--- src/rtl/rst_seq_gen_if.sv ---
// Bundles the reset-sequencer request/ack handshake and the sequenced
// reset outputs.
//   sw_req    : software reset request (4-phase level handshake)
//   sw_ack    : software request complete, held until sw_req drops
//   ext_req   : external level reset request (e.g. watchdog)
//   rst_out_n : sequenced active-low resets, bit k released k-th
//   busy      : high while any rst_out_n bit is low
//   rel_done  : one-cycle pulse when the final output releases
// The master modport is the requester side; the slave modport is the
// generator.
interface rst_seq_gen_if #(
    parameter int NUM_OUT = 4
);
    logic               sw_req;
    logic               sw_ack;
    logic               ext_req;
    logic [NUM_OUT-1:0] rst_out_n;
    logic               busy;
    logic               rel_done;

    modport master (
        output sw_req, ext_req,
        input  sw_ack, rst_out_n, busy, rel_done
    );

    modport slave (
        input  sw_req, ext_req,
        output sw_ack, rst_out_n, busy, rel_done
    );
endinterface

--- src/rtl/rst_seq_gen.sv ---
// Reset sequence generator for the top of the reset tree (always-on domain).
// After any reset cause, all rst_out_n bits are held low for HOLD_CYC cycles
// and then released one at a time in index order, GAP_CYC cycles apart.
// Ports:
//   clk : clock
//   rst : synchronous active-high reset; restarts the full sequence
//   bus : rst_seq_gen_if slave modport (sw_req/sw_ack, ext_req, rst_out_n,
//         busy, rel_done)
module rst_seq_gen #(
    parameter int NUM_OUT  = 4,
    parameter int HOLD_CYC = 16,
    parameter int GAP_CYC  = 4,
    parameter int CNT_W    = 8
) (
    input logic          clk,
    input logic          rst,
    rst_seq_gen_if.slave bus
);

    localparam int STG_W = (NUM_OUT > 1) ? $clog2(NUM_OUT) : 1;

    localparam logic [CNT_W-1:0] HOLD_LAST = CNT_W'(HOLD_CYC - 1);
    localparam logic [CNT_W-1:0] GAP_LAST  = CNT_W'(GAP_CYC - 1);
    localparam logic [STG_W-1:0] LAST_STG  = STG_W'(NUM_OUT - 1);

    typedef enum logic [1:0] {
        IDLE,
        HOLD,
        REL
    } state_t;

    state_t             state;
    logic [CNT_W-1:0]   cnt;
    logic [STG_W-1:0]   stage;      // index of the most recently released bit
    logic [STG_W-1:0]   stage_nxt;
    logic               src_sw;     // current sequence owes the software an ack
    logic [NUM_OUT-1:0] out_n;
    logic               busy_r;
    logic               ack_r;
    logic               done_r;

    always_comb begin
        stage_nxt = stage + STG_W'(1);
    end

    always_ff @(posedge clk) begin
        if (rst) begin
            state  <= HOLD;
            cnt    <= '0;
            stage  <= '0;
            src_sw <= 1'b0;
            out_n  <= '0;
            busy_r <= 1'b1;
            ack_r  <= 1'b0;
            done_r <= 1'b0;
        end else begin
            done_r <= 1'b0;
            // Ack drops once the requester withdraws; a completion in this same
            // cycle (below) takes precedence.
            if (!bus.sw_req) begin
                ack_r <= 1'b0;
            end

            if (bus.ext_req) begin
                // Held at cnt=0 while ext_req stays high, stretching the pulse.
                // An aborted software sequence keeps src_sw so its ack still comes.
                state  <= HOLD;
                cnt    <= '0;
                stage  <= '0;
                out_n  <= '0;
                busy_r <= 1'b1;
                if (state == IDLE && bus.sw_req && !ack_r) begin
                    src_sw <= 1'b1;
                end
            end else begin
                case (state)
                    IDLE: begin
                        if (bus.sw_req && !ack_r) begin
                            state  <= HOLD;
                            cnt    <= '0;
                            stage  <= '0;
                            out_n  <= '0;
                            busy_r <= 1'b1;
                            src_sw <= 1'b1;
                        end
                    end

                    HOLD: begin
                        if (cnt == HOLD_LAST) begin
                            cnt      <= '0;
                            stage    <= '0;
                            out_n[0] <= 1'b1;
                            if (NUM_OUT == 1) begin
                                // Single output: bit 0 is also the final release.
                                state  <= IDLE;
                                busy_r <= 1'b0;
                                done_r <= 1'b1;
                                src_sw <= 1'b0;
                                if (src_sw) begin
                                    ack_r <= 1'b1;
                                end
                            end else begin
                                state <= REL;
                            end
                        end else begin
                            cnt <= cnt + CNT_W'(1);
                        end
                    end

                    REL: begin
                        if (cnt == GAP_LAST) begin
                            cnt              <= '0;
                            stage            <= stage_nxt;
                            out_n[stage_nxt] <= 1'b1;
                            if (stage_nxt == LAST_STG) begin
                                state  <= IDLE;
                                busy_r <= 1'b0;
                                done_r <= 1'b1;
                                src_sw <= 1'b0;
                                if (src_sw) begin
                                    ack_r <= 1'b1;
                                end
                            end
                        end else begin
                            cnt <= cnt + CNT_W'(1);
                        end
                    end

                    default: begin
                        state <= HOLD;
                        cnt   <= '0;
                        stage <= '0;
                        out_n <= '0;
                    end
                endcase
            end
        end
    end

    assign bus.rst_out_n = out_n;
    assign bus.busy      = busy_r;
    assign bus.sw_ack    = ack_r;
    assign bus.rel_done  = done_r;

endmodule

--- src/flat_wrapper.sv ---
// flat-port wrapper written by rule: the top's interface ports become plain ports
module rst_seq_gen_flat 
#(
    parameter int NUM_OUT  = 4,
    parameter int HOLD_CYC = 16,
    parameter int GAP_CYC  = 4,
    parameter int CNT_W    = 8
)
  (clk, rst, bus_sw_req, bus_ext_req, bus_sw_ack, bus_rst_out_n, bus_busy, bus_rel_done);
  rst_seq_gen_if #(.NUM_OUT(NUM_OUT)) bus_i ();
  input logic clk;
  input logic rst;
  input wire logic [$bits(bus_i.sw_req)-1:0] bus_sw_req;
  input wire logic [$bits(bus_i.ext_req)-1:0] bus_ext_req;
  output wire logic [$bits(bus_i.sw_ack)-1:0] bus_sw_ack;
  output wire logic [$bits(bus_i.rst_out_n)-1:0] bus_rst_out_n;
  output wire logic [$bits(bus_i.busy)-1:0] bus_busy;
  output wire logic [$bits(bus_i.rel_done)-1:0] bus_rel_done;
  assign bus_i.sw_req = bus_sw_req;
  assign bus_i.ext_req = bus_ext_req;
  assign bus_sw_ack = bus_i.sw_ack;
  assign bus_rst_out_n = bus_i.rst_out_n;
  assign bus_busy = bus_i.busy;
  assign bus_rel_done = bus_i.rel_done;
  rst_seq_gen #(.NUM_OUT(NUM_OUT), .HOLD_CYC(HOLD_CYC), .GAP_CYC(GAP_CYC), .CNT_W(CNT_W)) u_core (.clk(clk), .rst(rst), .bus(bus_i));
endmodule
--- config.mk ---
export PLATFORM = ihp-sg13g2
export DESIGN_NAME = rst_seq_gen_flat
export DESIGN_NICKNAME = d
export VERILOG_FILES = /design/src/rtl/rst_seq_gen_if.sv /design/src/rtl/rst_seq_gen.sv /design/src/flat_wrapper.sv
export SDC_FILE = /design/constraint.sdc
export NUM_CORES = 1
export LEC_CHECK = 0
export BUFFER_PORTS_ARGS = -buffer_cell sg13g2_buf_4
export CAP_MARGIN = 0
export CORE_MARGIN = 24
export CORE_UTILIZATION = 35
export CTS_BUF_LIST = sg13g2_buf_4
export DETAILED_ROUTE_END_ITERATION = 16
export HOLD_SLACK_MARGIN = 0.05
export PLACE_DENSITY = 0.64
export SLEW_MARGIN = 15
export SYNTH_ARGS = -nofsm -noshare
export SYNTH_HDL_FRONTEND = slang
export SYNTH_SLANG_ARGS = --single-unit
export TNS_END_PERCENT = 50
--- constraint.sdc ---
create_clock -name clk -period 2.1 [get_ports clk]
set_clock_uncertainty 0.2 [all_clocks]
set_input_delay 0.315 -clock clk [delete_from_list [all_inputs] [get_ports clk]]
set_output_delay 0.315 -clock clk [all_outputs]
set_load 0.01 [all_outputs]
After elaboration in Yosys (flattened, before gate mapping)

Index checks and enable logic that the tools add are counted.

Add/subtract/negate cells: 2
Order comparisons: 2
Eq/ne operators: 13
Muxes and demuxes: 33
Bitwise gates (word level): 4
Reductions and logical operators: 15

Operators by type and width:

| operator            | count |
|---|---|
| $mux 8              | 3 |
| $pmux 8 s3          | 1 |
| $mux 1              | 14 |
| $mux 2              | 7 |
| $pmux 2 s3          | 2 |
| $pmux 3 s3          | 1 |
| $add 8x1->8 const B | 1 |
| $eq 8x2->1 const B  | 1 |
| $eq 8x4->1 const B  | 1 |
| $mux 4              | 2 |
| $ne 2x1->1 const B  | 4 |
| $reduce_and 4->1    | 2 |
| $ne 3x2->1 const B  | 2 |
| $reduce_and 3->1    | 2 |
| $reduce_and 5->1    | 1 |
| $eq 2x2->1 const B  | 2 |
| $logic_and 1x1->1   | 4 |
| $or 4x4->4          | 1 |
| $reduce_or 4->1     | 1 |
| $lt 2x3->1 const B  | 1 |
| $ne 3x3->1 const B  | 1 |
| $not 1->1           | 3 |
| $pmux 1 s3          | 1 |
| $reduce_bool 3->1   | 1 |
| other kinds (10)    | 10 |

Register bits after elaboration: 20
Input bits: 4
Output and inout port bits: 7
Logic and storage cells: 78

Depth between registers and ports, before layout

Gate-level depths: netlist of the first run.

Word-level depth: 8
Depth in mapped cells: 6
Mapped depth without buffers: 5

Worst setup path before layout of the first run

OpenSTA, ideal clock, no wires.

Path kind: register -> register
Start point: register u_core.cnt[4]
End point: register u_core.ack_r (netlist: u_core.bus.sw_ack)
Arrival: 0.999 ns
Setup slack: 0.781 ns
Stages on the path, launching flop included: 6
Path buffers: 0
Clock period less this slack: 1.319 ns
Path through: dfrbpq_1 -> nor4_2 -> nand4_1 -> or3_2 -> or3_1 -> a21oi_2

Word-level cells in the longest chain between the ends: 4

RTL lines:

| what                   | RTL line           | text |
|---|---|---|
| start, declared        | rst_seq_gen.sv:33  | `logic [CNT_W-1:0] cnt;` |
| start signal, assigned | rst_seq_gen.sv:106 | `cnt <= cnt + CNT_W'(1);` |
| start signal, assigned | rst_seq_gen.sv:125 | `cnt <= cnt + CNT_W'(1);` |
| $eq 8x2->1             | rst_seq_gen.sv:111 | `if (cnt == GAP_LAST) begin` |
| $mux 1                 | rst_seq_gen.sv:111 |  |
| $mux 1                 | rst_seq_gen.sv:76  | `case (state)` |
| $mux 1                 | rst_seq_gen.sv:64  | `if (bus.ext_req) begin` |
| end signal, assigned   | rst_seq_gen.sv:61  | `ack_r <= 1'b0;` |
| end signal, assigned   | rst_seq_gen.sv:100 | `ack_r <= 1'b1;` |
| end signal, assigned   | rst_seq_gen.sv:121 | `ack_r <= 1'b1;` |
| end, declared          | rst_seq_gen.sv:39  | `logic ack_r;` |

No other way between the ends.
A chain may end at the register's enable or synchronous reset.

Worst setup path after layout of the first run

Start point: input port rst
End point: register u_core.out_n[0] (netlist: u_core.bus.rst_out_n[0])

Word-level cells in the longest chain between the ends: 1

RTL lines:

| what                             | RTL line           | text |
|---|---|---|
| start, declared                  | flat_wrapper.sv:12 | `input logic rst;` |
| $reduce_or 2->1 (no source line) | n/a                |  |
| end signal, assigned             | rst_seq_gen.sv:52  | `out_n <= '0;` |
| end signal, assigned             | rst_seq_gen.sv:70  | `out_n <= '0;` |
| end signal, assigned             | rst_seq_gen.sv:82  | `out_n <= '0;` |
| end, declared                    | rst_seq_gen.sv:37  | `logic [NUM_OUT-1:0] out_n;` |

No other way between the ends.

==> results.ini, run 1 <==
[outcome]
status = complete, no violations

[drt]
drt-initial-drc-count = 58
post-route-drc-count = 0
wl_per_cell_um = 18.90
drt-pass1-iter-count = 4
vias = 831
wirelength_um = 2854
vias_per_cell = 5.503
ant_nets = 0

[hold_path]
whs_path_depth = 2
hold_class = reg2reg

[clock_network]
ctsRootBufferMaster = buf_4
cts_sinks = 20
clk_pin_slew_ns = 0.04
cts_tree = built
clockBufferDepth = 2
clock_latency_ns = 0.19
postCtsSetupBuffers = 0
cts_max_level = 2
cts-resized-gates = 0
cts_made_buffers = 5
hold_buffers = 1

[power]
p_comb_frac = 0.028
internal-power_uw = 605.6
p_sw_frac = 0.1351
seqPwrFrac = 0.731
ir_worst_vdd_v = 0.001252
leakagePower_uw = 0.1768
power_frac_clock = 0.241
p_switching_uw = 94.65
power.density_mw_per_mm2 = 310.6

[critical_path]
crit_fanout = 6
start_kind = input pin
cpMaxStageDelayCell = dlygate4sd3_1
crit_path_end_kind = register
crit_required_ns = 1.97
path_cells = dlygate4sd3_1 > buf_4 > nor2_1 > nand3_1 > nor3_1 > a21o_1
worstSetupPathType = in2reg
worstRegToRegCells = 5
slowest_delay_ns = 0.36
crit_arrival_ns = 1.45

[layout]
fin_nets = 157
regArea_um2 = 979.8
area_growth_pct = 18.83
fillers = 320
multi_input_area_um2 = 872.7
drive_gt1_frac = 0.1192
antenna_cells = 0
layout_common_cells = dfrbpq_1, tiehi, nor2_1, nand2_1, buf_4

[die]
dieArea_mm2 = 0.01480
start_util = 0.3798
die_y_um = 121.6
die_w_um = 121.6
taps = 0
core_mm2 = 0.004997
ios = 11
rows = 18

[timing]
drv_fanout = 0
finalSetupTns_ns = 0
max_freq_ghz = 0.6309
setup_violations = 0
slew_headroom = 0.9001
final.setup.worst_slack_ns = 0.5150
whs_ns = 0.09030
min_period_ns = 1.585
slew_violations = 0
finalHoldViolations = 0
worst_pin_slew_ns = 0.2505
rsz0062_at_grt = no
post-route-period-util = 0.7548

[logic_synthesis]
seq_area_frac_synth = 0.5163
syn-cell-area_mm2 = 0.001898
ys_ff_latch = 20
synth_area_per_cell_um2 = 16.08
yosys_warnings = 1
synthDistinctLibCells = 26
synth_cells = 118

[place]
gp_congestion = 0.4583
portBuffers = 10
hpwl_um = 2278
dp_slack_ns = 0.6719

[global_routing]
first_global_vias = 833
grt_pass1_wl_um = 4708
grtUsageTotal = 0.02923
grt_max_degree = 9
gr-total-overflow = 0
antenna_found_initial = 0

[job]
maxCapViolations = 0

[state kept, by name (all words and copies together), names as in the netlist]
| name | cells |
|---|---|
| u_core.src_sw | 1 |
| u_core.cnt | 8 |
| u_core.state | 2 |
| u_core.bus.sw_ack | 1 |
| u_core.bus.rst_out_n | 4 |
| u_core.bus.rel_done | 1 |
| u_core.bus.busy | 1 |
| u_core.stage | 2 |
[final timing paths]
check / to / slack, ns / startpoint
max: u_core.bus.rst_out_n[0]$_SDFFE_PP0P_ / 0.51 / rst
min: u_core.bus.rst_out_n[2]$_SDFFE_PP0P_ / 0.09 / u_core.bus.rst_out_n[2]$_SDFFE_PP0P_
max reg2reg: u_core.bus.sw_ack$_SDFF_PP0_ / 0.66 / u_core.cnt[4]$_SDFFE_PP0P_
min reg2reg: u_core.bus.rst_out_n[2]$_SDFFE_PP0P_ / 0.09 / u_core.bus.rst_out_n[2]$_SDFFE_PP0P_
[layout make-up]
type                    count  area share
clock buffers               5     0.03218
inverters                   3    0.007241
multi-input cells          91      0.3870
flip-flops and latches     20      0.4344
tie cells                  20     0.06436
repair buffers             12     0.07482
[cell families after synthesis]
logic type,after synthesis,share of synthesized area
compound gates,20,0.1051
xor+xnor,7,0.05354
buf+inv,6,0.02008
flops,20,0.5163
mux,1,0.009560
other cells,1,0.003824
simple gates,63,0.2916
[routing by layer]
metal   track usage  up-vias  wire, um
Metal3      0.04762       13      1274
Metal5            0        -         0
Metal1            -      466         -
Metal2      0.07210      352      1545
Metal4            0        0        34
[critical path: cells and delay by family]
kind / cells / cell delay, ns
AOI/OAI and AO/OA: 1 / 0.09
buffers and inverters: 2 / 0.44
and+or+nand+nor: 3 / 0.60
[power groups by stage]
stage | combinational, uW | clock, uW | sequential [uW]
floorplan | 12.0 | 0 | 518
global placement | 17.7 | 0 | 518
detailed placement | 18.1 | 0 | 518
CTS | 19.3 | 176 | 512
global route | 22.6 | 191 | 511
finish | 19.6 | 169 | 512
[cell usage after synthesis]
library cell	count	share of area
or3_1	1	0.0067
buf_1	3	0.011
nand3_1	5	0.024
nor3_1	6	0.029
a21oi_1	9	0.043
tiehi	1	0.0038
dfrbpq_1	20	0.52
a21o_1	3	0.020
or2_1	2	0.0096
nor2b_1	2	0.0096
nand2b_1	1	0.0048
inv_1	3	0.0086
xor2_1	5	0.038
nor2_1	19	0.073
nand4_1	4	0.023
o21ai_1	6	0.029
and4_1	2	0.015
and2_1	3	0.014
nor4_2	1	0.011
a21oi_2	1	0.0076
and3_1	1	0.0067
xnor2_1	2	0.015
nand2_1	15	0.057
mux2_1	1	0.0096
a22oi_1	1	0.0057
or3_2	1	0.0076
[metrics by stage]
step           std cells  total power, uW  area, um2  utilization
4_1_cts              151            707.0       2255       0.4513
3_5_place_dp         145            536.2       2166       0.4336
3_3_place_gp         145            535.7       2166       0.4336
5_1_grt              151            725.4       2255       0.4513
6_report             151            700.4       2255       0.4513
2_1_floorplan        137            529.8       2036            -
Note: power is estimated with default switching activity, not from simulation.
==> run 2, diff against run 1 <==
- clock period: 2.1 -> 1.6 ns (I/O delays scaled with it)
==> results.ini, run 2 (synthesis gave the netlist of run 1 again) <==
[critical_path]
start_kind = register
worstSetupPathType = reg2reg
r2r-start = u_core.cnt[4]$_SDFFE_PP0P_
crit_fanout = 6  ; unchanged
crit_arrival_ns = 1.35  ; -0.10 ns
reg2reg_slack_ns = 0.12  ; -0.54 ns
crit_start = u_core.cnt[4]$_SDFFE_PP0P_
crit_path_end_kind = register
crit_required_ns = 1.47  ; -0.50 ns

[power]
ir_worst_vdd_v = 0.002859  ; +130%
power.density_mw_per_mm2 = 399.0  ; +28%
leakagePower_uw = 0.1748  ; -1.1%
finalPower_uw = 920.9  ; +31%

[global_routing]
grtUsageTotal = 0.03254  ; +0.003310
metal4_usage = 0  ; unchanged
grtUsagemetal3 = 0.04911  ; +0.001488
grt_pass1_wl_um = 5184  ; +10%
gr-total-overflow = 0  ; unchanged
grt_max_degree = 9  ; unchanged
use_metal2 = 0.08535  ; +0.01326
busiest_layer = Metal2
first_global_vias = 898  ; +7.8%
antenna_found_initial = 0  ; unchanged

[drt]
vias = 866  ; +4.2%
wirelength_um = 3090  ; +8.3%
wl_per_cell_um = 19.94  ; +5.5%
drt-initial-drc-count = 46  ; -21%
vias_per_cell = 5.587  ; +1.5%
ant_nets = 0  ; unchanged
post-route-drc-count = 0  ; unchanged
drt-pass1-iter-count = 4  ; unchanged

[timing]
slew_headroom = 0.8915  ; -0.008560
max_freq_ghz = 0.6751
worst_pin_slew_ns = 0.2720  ; +0.02147 ns
setup_violations = 0  ; unchanged
final.setup.worst_slack_ns = 0.1187  ; -0.3962 ns
drv_fanout = 0  ; unchanged
finalSetupTns_ns = 0  ; unchanged
slew_violations = 0  ; unchanged
post-route-period-util = 0.9258
min_period_ns = 1.481
rsz0062_at_grt = no
finalHoldViolations = 0  ; unchanged
whs_ns = 0.08629  ; -0.004008 ns

[layout]
fillers = 312  ; -2.5%
final_cells = 155  ; +2.6%
regArea_um2 = 979.8  ; unchanged
area_growth_pct = 21.61
multi_input_area_um2 = 878.2  ; +0.62%
fin_nets = 161  ; +2.5%
drive_gt1_frac = 0.1226  ; +0.003375
largest_reg_flops = 8  ; unchanged
largest-register = u_core.cnt
layout_common_cells = dfrbpq_1, tiehi, nor2_1, nand2_1, buf_4
antenna_cells = 0  ; unchanged

[die]
die_y_um = 121.6  ; unchanged
ios = 11  ; unchanged
start_util = 0.3798  ; unchanged
rows = 18  ; unchanged
dieArea_mm2 = 0.01480  ; unchanged
taps = 0  ; unchanged
die_w_um = 121.6  ; unchanged
core_mm2 = 0.004997  ; unchanged

[hold_path]
hold_class = reg2reg
hold_start = u_core.bus.rst_out_n[2]$_SDFFE_PP0P_

[job]
maxCapViolations = 0  ; unchanged

[clock_network]
cts_max_level = 2  ; unchanged
clockBufferDepth = 2  ; unchanged
ctsRootBufferMaster = buf_4
cts_made_buffers = 5  ; unchanged
clock_latency_ns = 0.19  ; about the same
cts_tree = built
cts_sinks = 20  ; unchanged
clk_pin_slew_ns = 0.04  ; about the same

[place]
portBuffers = 10  ; unchanged
dp_slack_ns = 0.1747  ; -0.4972 ns
place_inst = 147  ; +1.4%
hpwl_um = 2398  ; +5.2%
gp_congestion = 0.4555  ; -0.61%

[outcome]
status = complete, no violations

[run 2: critical path: stages (launching register included)]
cell,delay (ns)
dfrbpq_1,0.21
nor4_2,0.28
nand4_1,0.22
or3_2,0.24
or3_1,0.15
a21oi_2,0.07
[run 2: layout make-up]
type / count / share of cell area
repair buffers: 16 / 0.09355
tie cells: 20 / 0.06289
multi-input cells: 91 / 0.3805
clock buffers: 5 / 0.03145
inverters: 3 / 0.007075
flip-flops and latches: 20 / 0.4245
[run 2: repair_timing]
item	4_1_cts	5_1_grt
hold buffers	3	0
setup endpoints to repair	0	1
resized for setup	0	1
setup buffers	0	0
hold endpoints to repair	2	0
[run 2: power by group]
group          internal (uW)  switching (uW)
sequential               671            1.90
combinational           13.1            17.2
clock                    115             103
total                    798             122
[run 2: worst paths after layout]
kind | to | cells after the start
max | u_core.bus.sw_ack$_SDFF_PP0_ | 5
min | u_core.bus.rst_out_n[2]$_SDFFE_PP0P_ | 2
max reg2reg | u_core.bus.sw_ack$_SDFF_PP0_ | 5
min reg2reg | u_core.bus.rst_out_n[2]$_SDFFE_PP0P_ | 2
[run 2: routing by layer]
layer | wire, um | vias to the layer above
Metal5 | 0 | -
Metal3 | 1288 | 13
Metal2 | 1751 | 375
Metal4 | 50 | 0
Metal1 | - | 478
[run 2: per-stage QoR]
step,area [um2],utilization
after global routing,2308,0.4619
after global placement,2181,0.4365
after CTS,2302,0.4608
final,2308,0.4619
after detailed placement,2181,0.4365
after floorplan,2036,-
==> run 3, diff against run 2 <==
- PLACE_DENSITY: 0.64 -> 0.53
==> results.ini, run 3 (synthesis gave the netlist of run 1 again) <==
[outcome]
status = complete, no violations

[timing]
slew_violations = 0  ; unchanged
max_freq_ghz = 0.6810  ; +0.87%
finalHoldViolations = 0  ; unchanged
setup_violations = 0  ; unchanged
finalSetupTns_ns = 0  ; unchanged
worst_pin_slew_ns = 0.2494  ; -0.02260 ns
rsz0062_at_grt = no
slew_headroom = 0.9005  ; +0.009012
min_period_ns = 1.469  ; -0.01275 ns
drv_fanout = 0  ; unchanged
post-route-period-util = 0.9178  ; -0.007967

[clock_network]
cts-resized-gates = 0  ; unchanged
clock_latency_ns = 0.19  ; about the same
cts_tree = built
ctsRootBufferMaster = buf_4
postCtsSetupBuffers = 0  ; unchanged
cts_made_buffers = 5  ; unchanged
cts_sinks = 20  ; unchanged
cts_max_level = 2  ; unchanged
clockBufferDepth = 2  ; unchanged
hold_buffers = 3  ; unchanged
clk_pin_slew_ns = 0.04  ; about the same

[power]
leakagePower_uw = 0.1759  ; +0.61%
ir_worst_vdd_v = 0.002838  ; -0.73%
power.density_mw_per_mm2 = 401.7  ; +0.67%

[critical_path]
worst-path-buf-inv = 2  ; +2
crit_fanout = 5  ; -1
cpLargestDelayFamily = buffers and inverters
path_cells = dlygate4sd3_1 > buf_4 > nand2b_1 > a21oi_1 > nand4_1 > xor2_1 > nor2_1
cpMaxStageDelayCell = dlygate4sd3_1
crit_arrival_ns = 1.34  ; about the same
crit_required_ns = 1.47  ; about the same
crit_path_end_kind = register
worstSetupPathType = in2reg
start_kind = input pin
slowest_delay_ns = 0.35  ; +0.07 ns

[layout]
final_util = 0.4608  ; -0.001090
fin_nets = 161  ; unchanged
antenna_cells = 0  ; unchanged
largest_reg_flops = 8  ; unchanged
area_growth_pct = 21.32
layout_common_cells = dfrbpq_1, tiehi, nor2_1, nand2_1, buf_4
largest-register = u_core.cnt
drive_gt1_frac = 0.1161  ; -0.006452

[drt]
drt-initial-drc-count = 80  ; +74%
drt-pass1-iter-count = 4  ; unchanged
ant_nets = 0  ; unchanged
vias_per_cell = 5.542  ; -0.81%
post-route-drc-count = 0  ; unchanged
vias = 859  ; -0.81%
wl_per_cell_um = 19.17  ; -3.8%
wirelength_um = 2972  ; -3.8%

[die]
core_mm2 = 0.004997  ; unchanged
die_w_um = 121.6  ; unchanged
start_util = 0.3798  ; unchanged
rows = 18  ; unchanged
ios = 11  ; unchanged
dieArea_mm2 = 0.01480  ; unchanged
taps = 0  ; unchanged
die_y_um = 121.6  ; unchanged

[global_routing]
use_metal2 = 0.08018  ; -0.005173
first_global_vias = 864  ; -3.8%
grt_max_degree = 9  ; unchanged
grt_pass1_wl_um = 4953  ; -4.5%
metal4_usage = 0  ; unchanged
busiest_layer = Metal2
grtUsagemetal3 = 0.04886  ; -0.0002480
grtUsageTotal = 0.03134  ; -0.001197
gr-total-overflow = 0  ; unchanged
antenna_found_initial = 0  ; unchanged

[place]
hpwl_um = 2338  ; -2.5%
gp_congestion = 0.4548  ; -0.15%
portBuffers = 10  ; unchanged

[job]
maxCapViolations = 0  ; unchanged

[hold_path]
hold_class = reg2reg

[run 3: cell count changes in the layout (fill, tap and decap cells not counted)]
cell,previous run,this run
a21oi_2,2,1
a21oi_1,8,9
[run 3: through the flow]
stage	instance area [um2]	instances	total power [uW]	worst slack [ns]	hold WS, ns
after floorplan	2036	137	695.3	0.2809	0.08767
after global placement	2181	147	704.8	0.2046	0.07814
after detailed placement	2181	147	704.8	0.1885	0.08503
after CTS	2302	155	934.9	0.1207	0.09669
after global routing	2302	155	958.3	0.02482	0.1094
final	2302	155	924.9	0.1315	0.09115
[run 3: path summary, 6_finish.rpt]
| check | start | to | slack (ns) | depth (start not counted) |
|---|---|---|---|---|
| max | bus_sw_req | u_core.cnt[7]$_SDFFE_PP0P_ | 0.13 | 7 |
| min | u_core.bus.rst_out_n[1]$_SDFFE_PP0P_ | u_core.bus.rst_out_n[1]$_SDFFE_PP0P_ | 0.09 | 2 |
| max reg2reg | u_core.cnt[5]$_SDFFE_PP0P_ | u_core.bus.sw_ack$_SDFF_PP0_ | 0.17 | 5 |
| min reg2reg | u_core.bus.rst_out_n[1]$_SDFFE_PP0P_ | u_core.bus.rst_out_n[1]$_SDFFE_PP0P_ | 0.09 | 2 |
[run 3: cell type report]
type	count	area, um2
tie	20	145.2
clock buffer	5	72.58
sequential	20	979.8
multi-input combinational	91	872.7
inverter	3	16.33
fill	313	2694
timing repair buffer	16	215.9
[run 3: power by group]
part	internal, uW	total [uW]	switching [uW]
clock	115	223	108
combinational	13.1	29.9	16.8
sequential	671	672	1.92
total	798	925	126
[run 3: worst min-delay path, cell delays in order, from the launching register on]
cell,delay (ns)
dfrbpq_1,0.18
nand2_1,0.04
o21ai_1,0.04
[run 3: routing by layer]
layer	part of all wire	wire length [um]
Metal2	0.52	1548
Metal3	0.46	1379
Metal4	0.015	44
Metal5	0	0
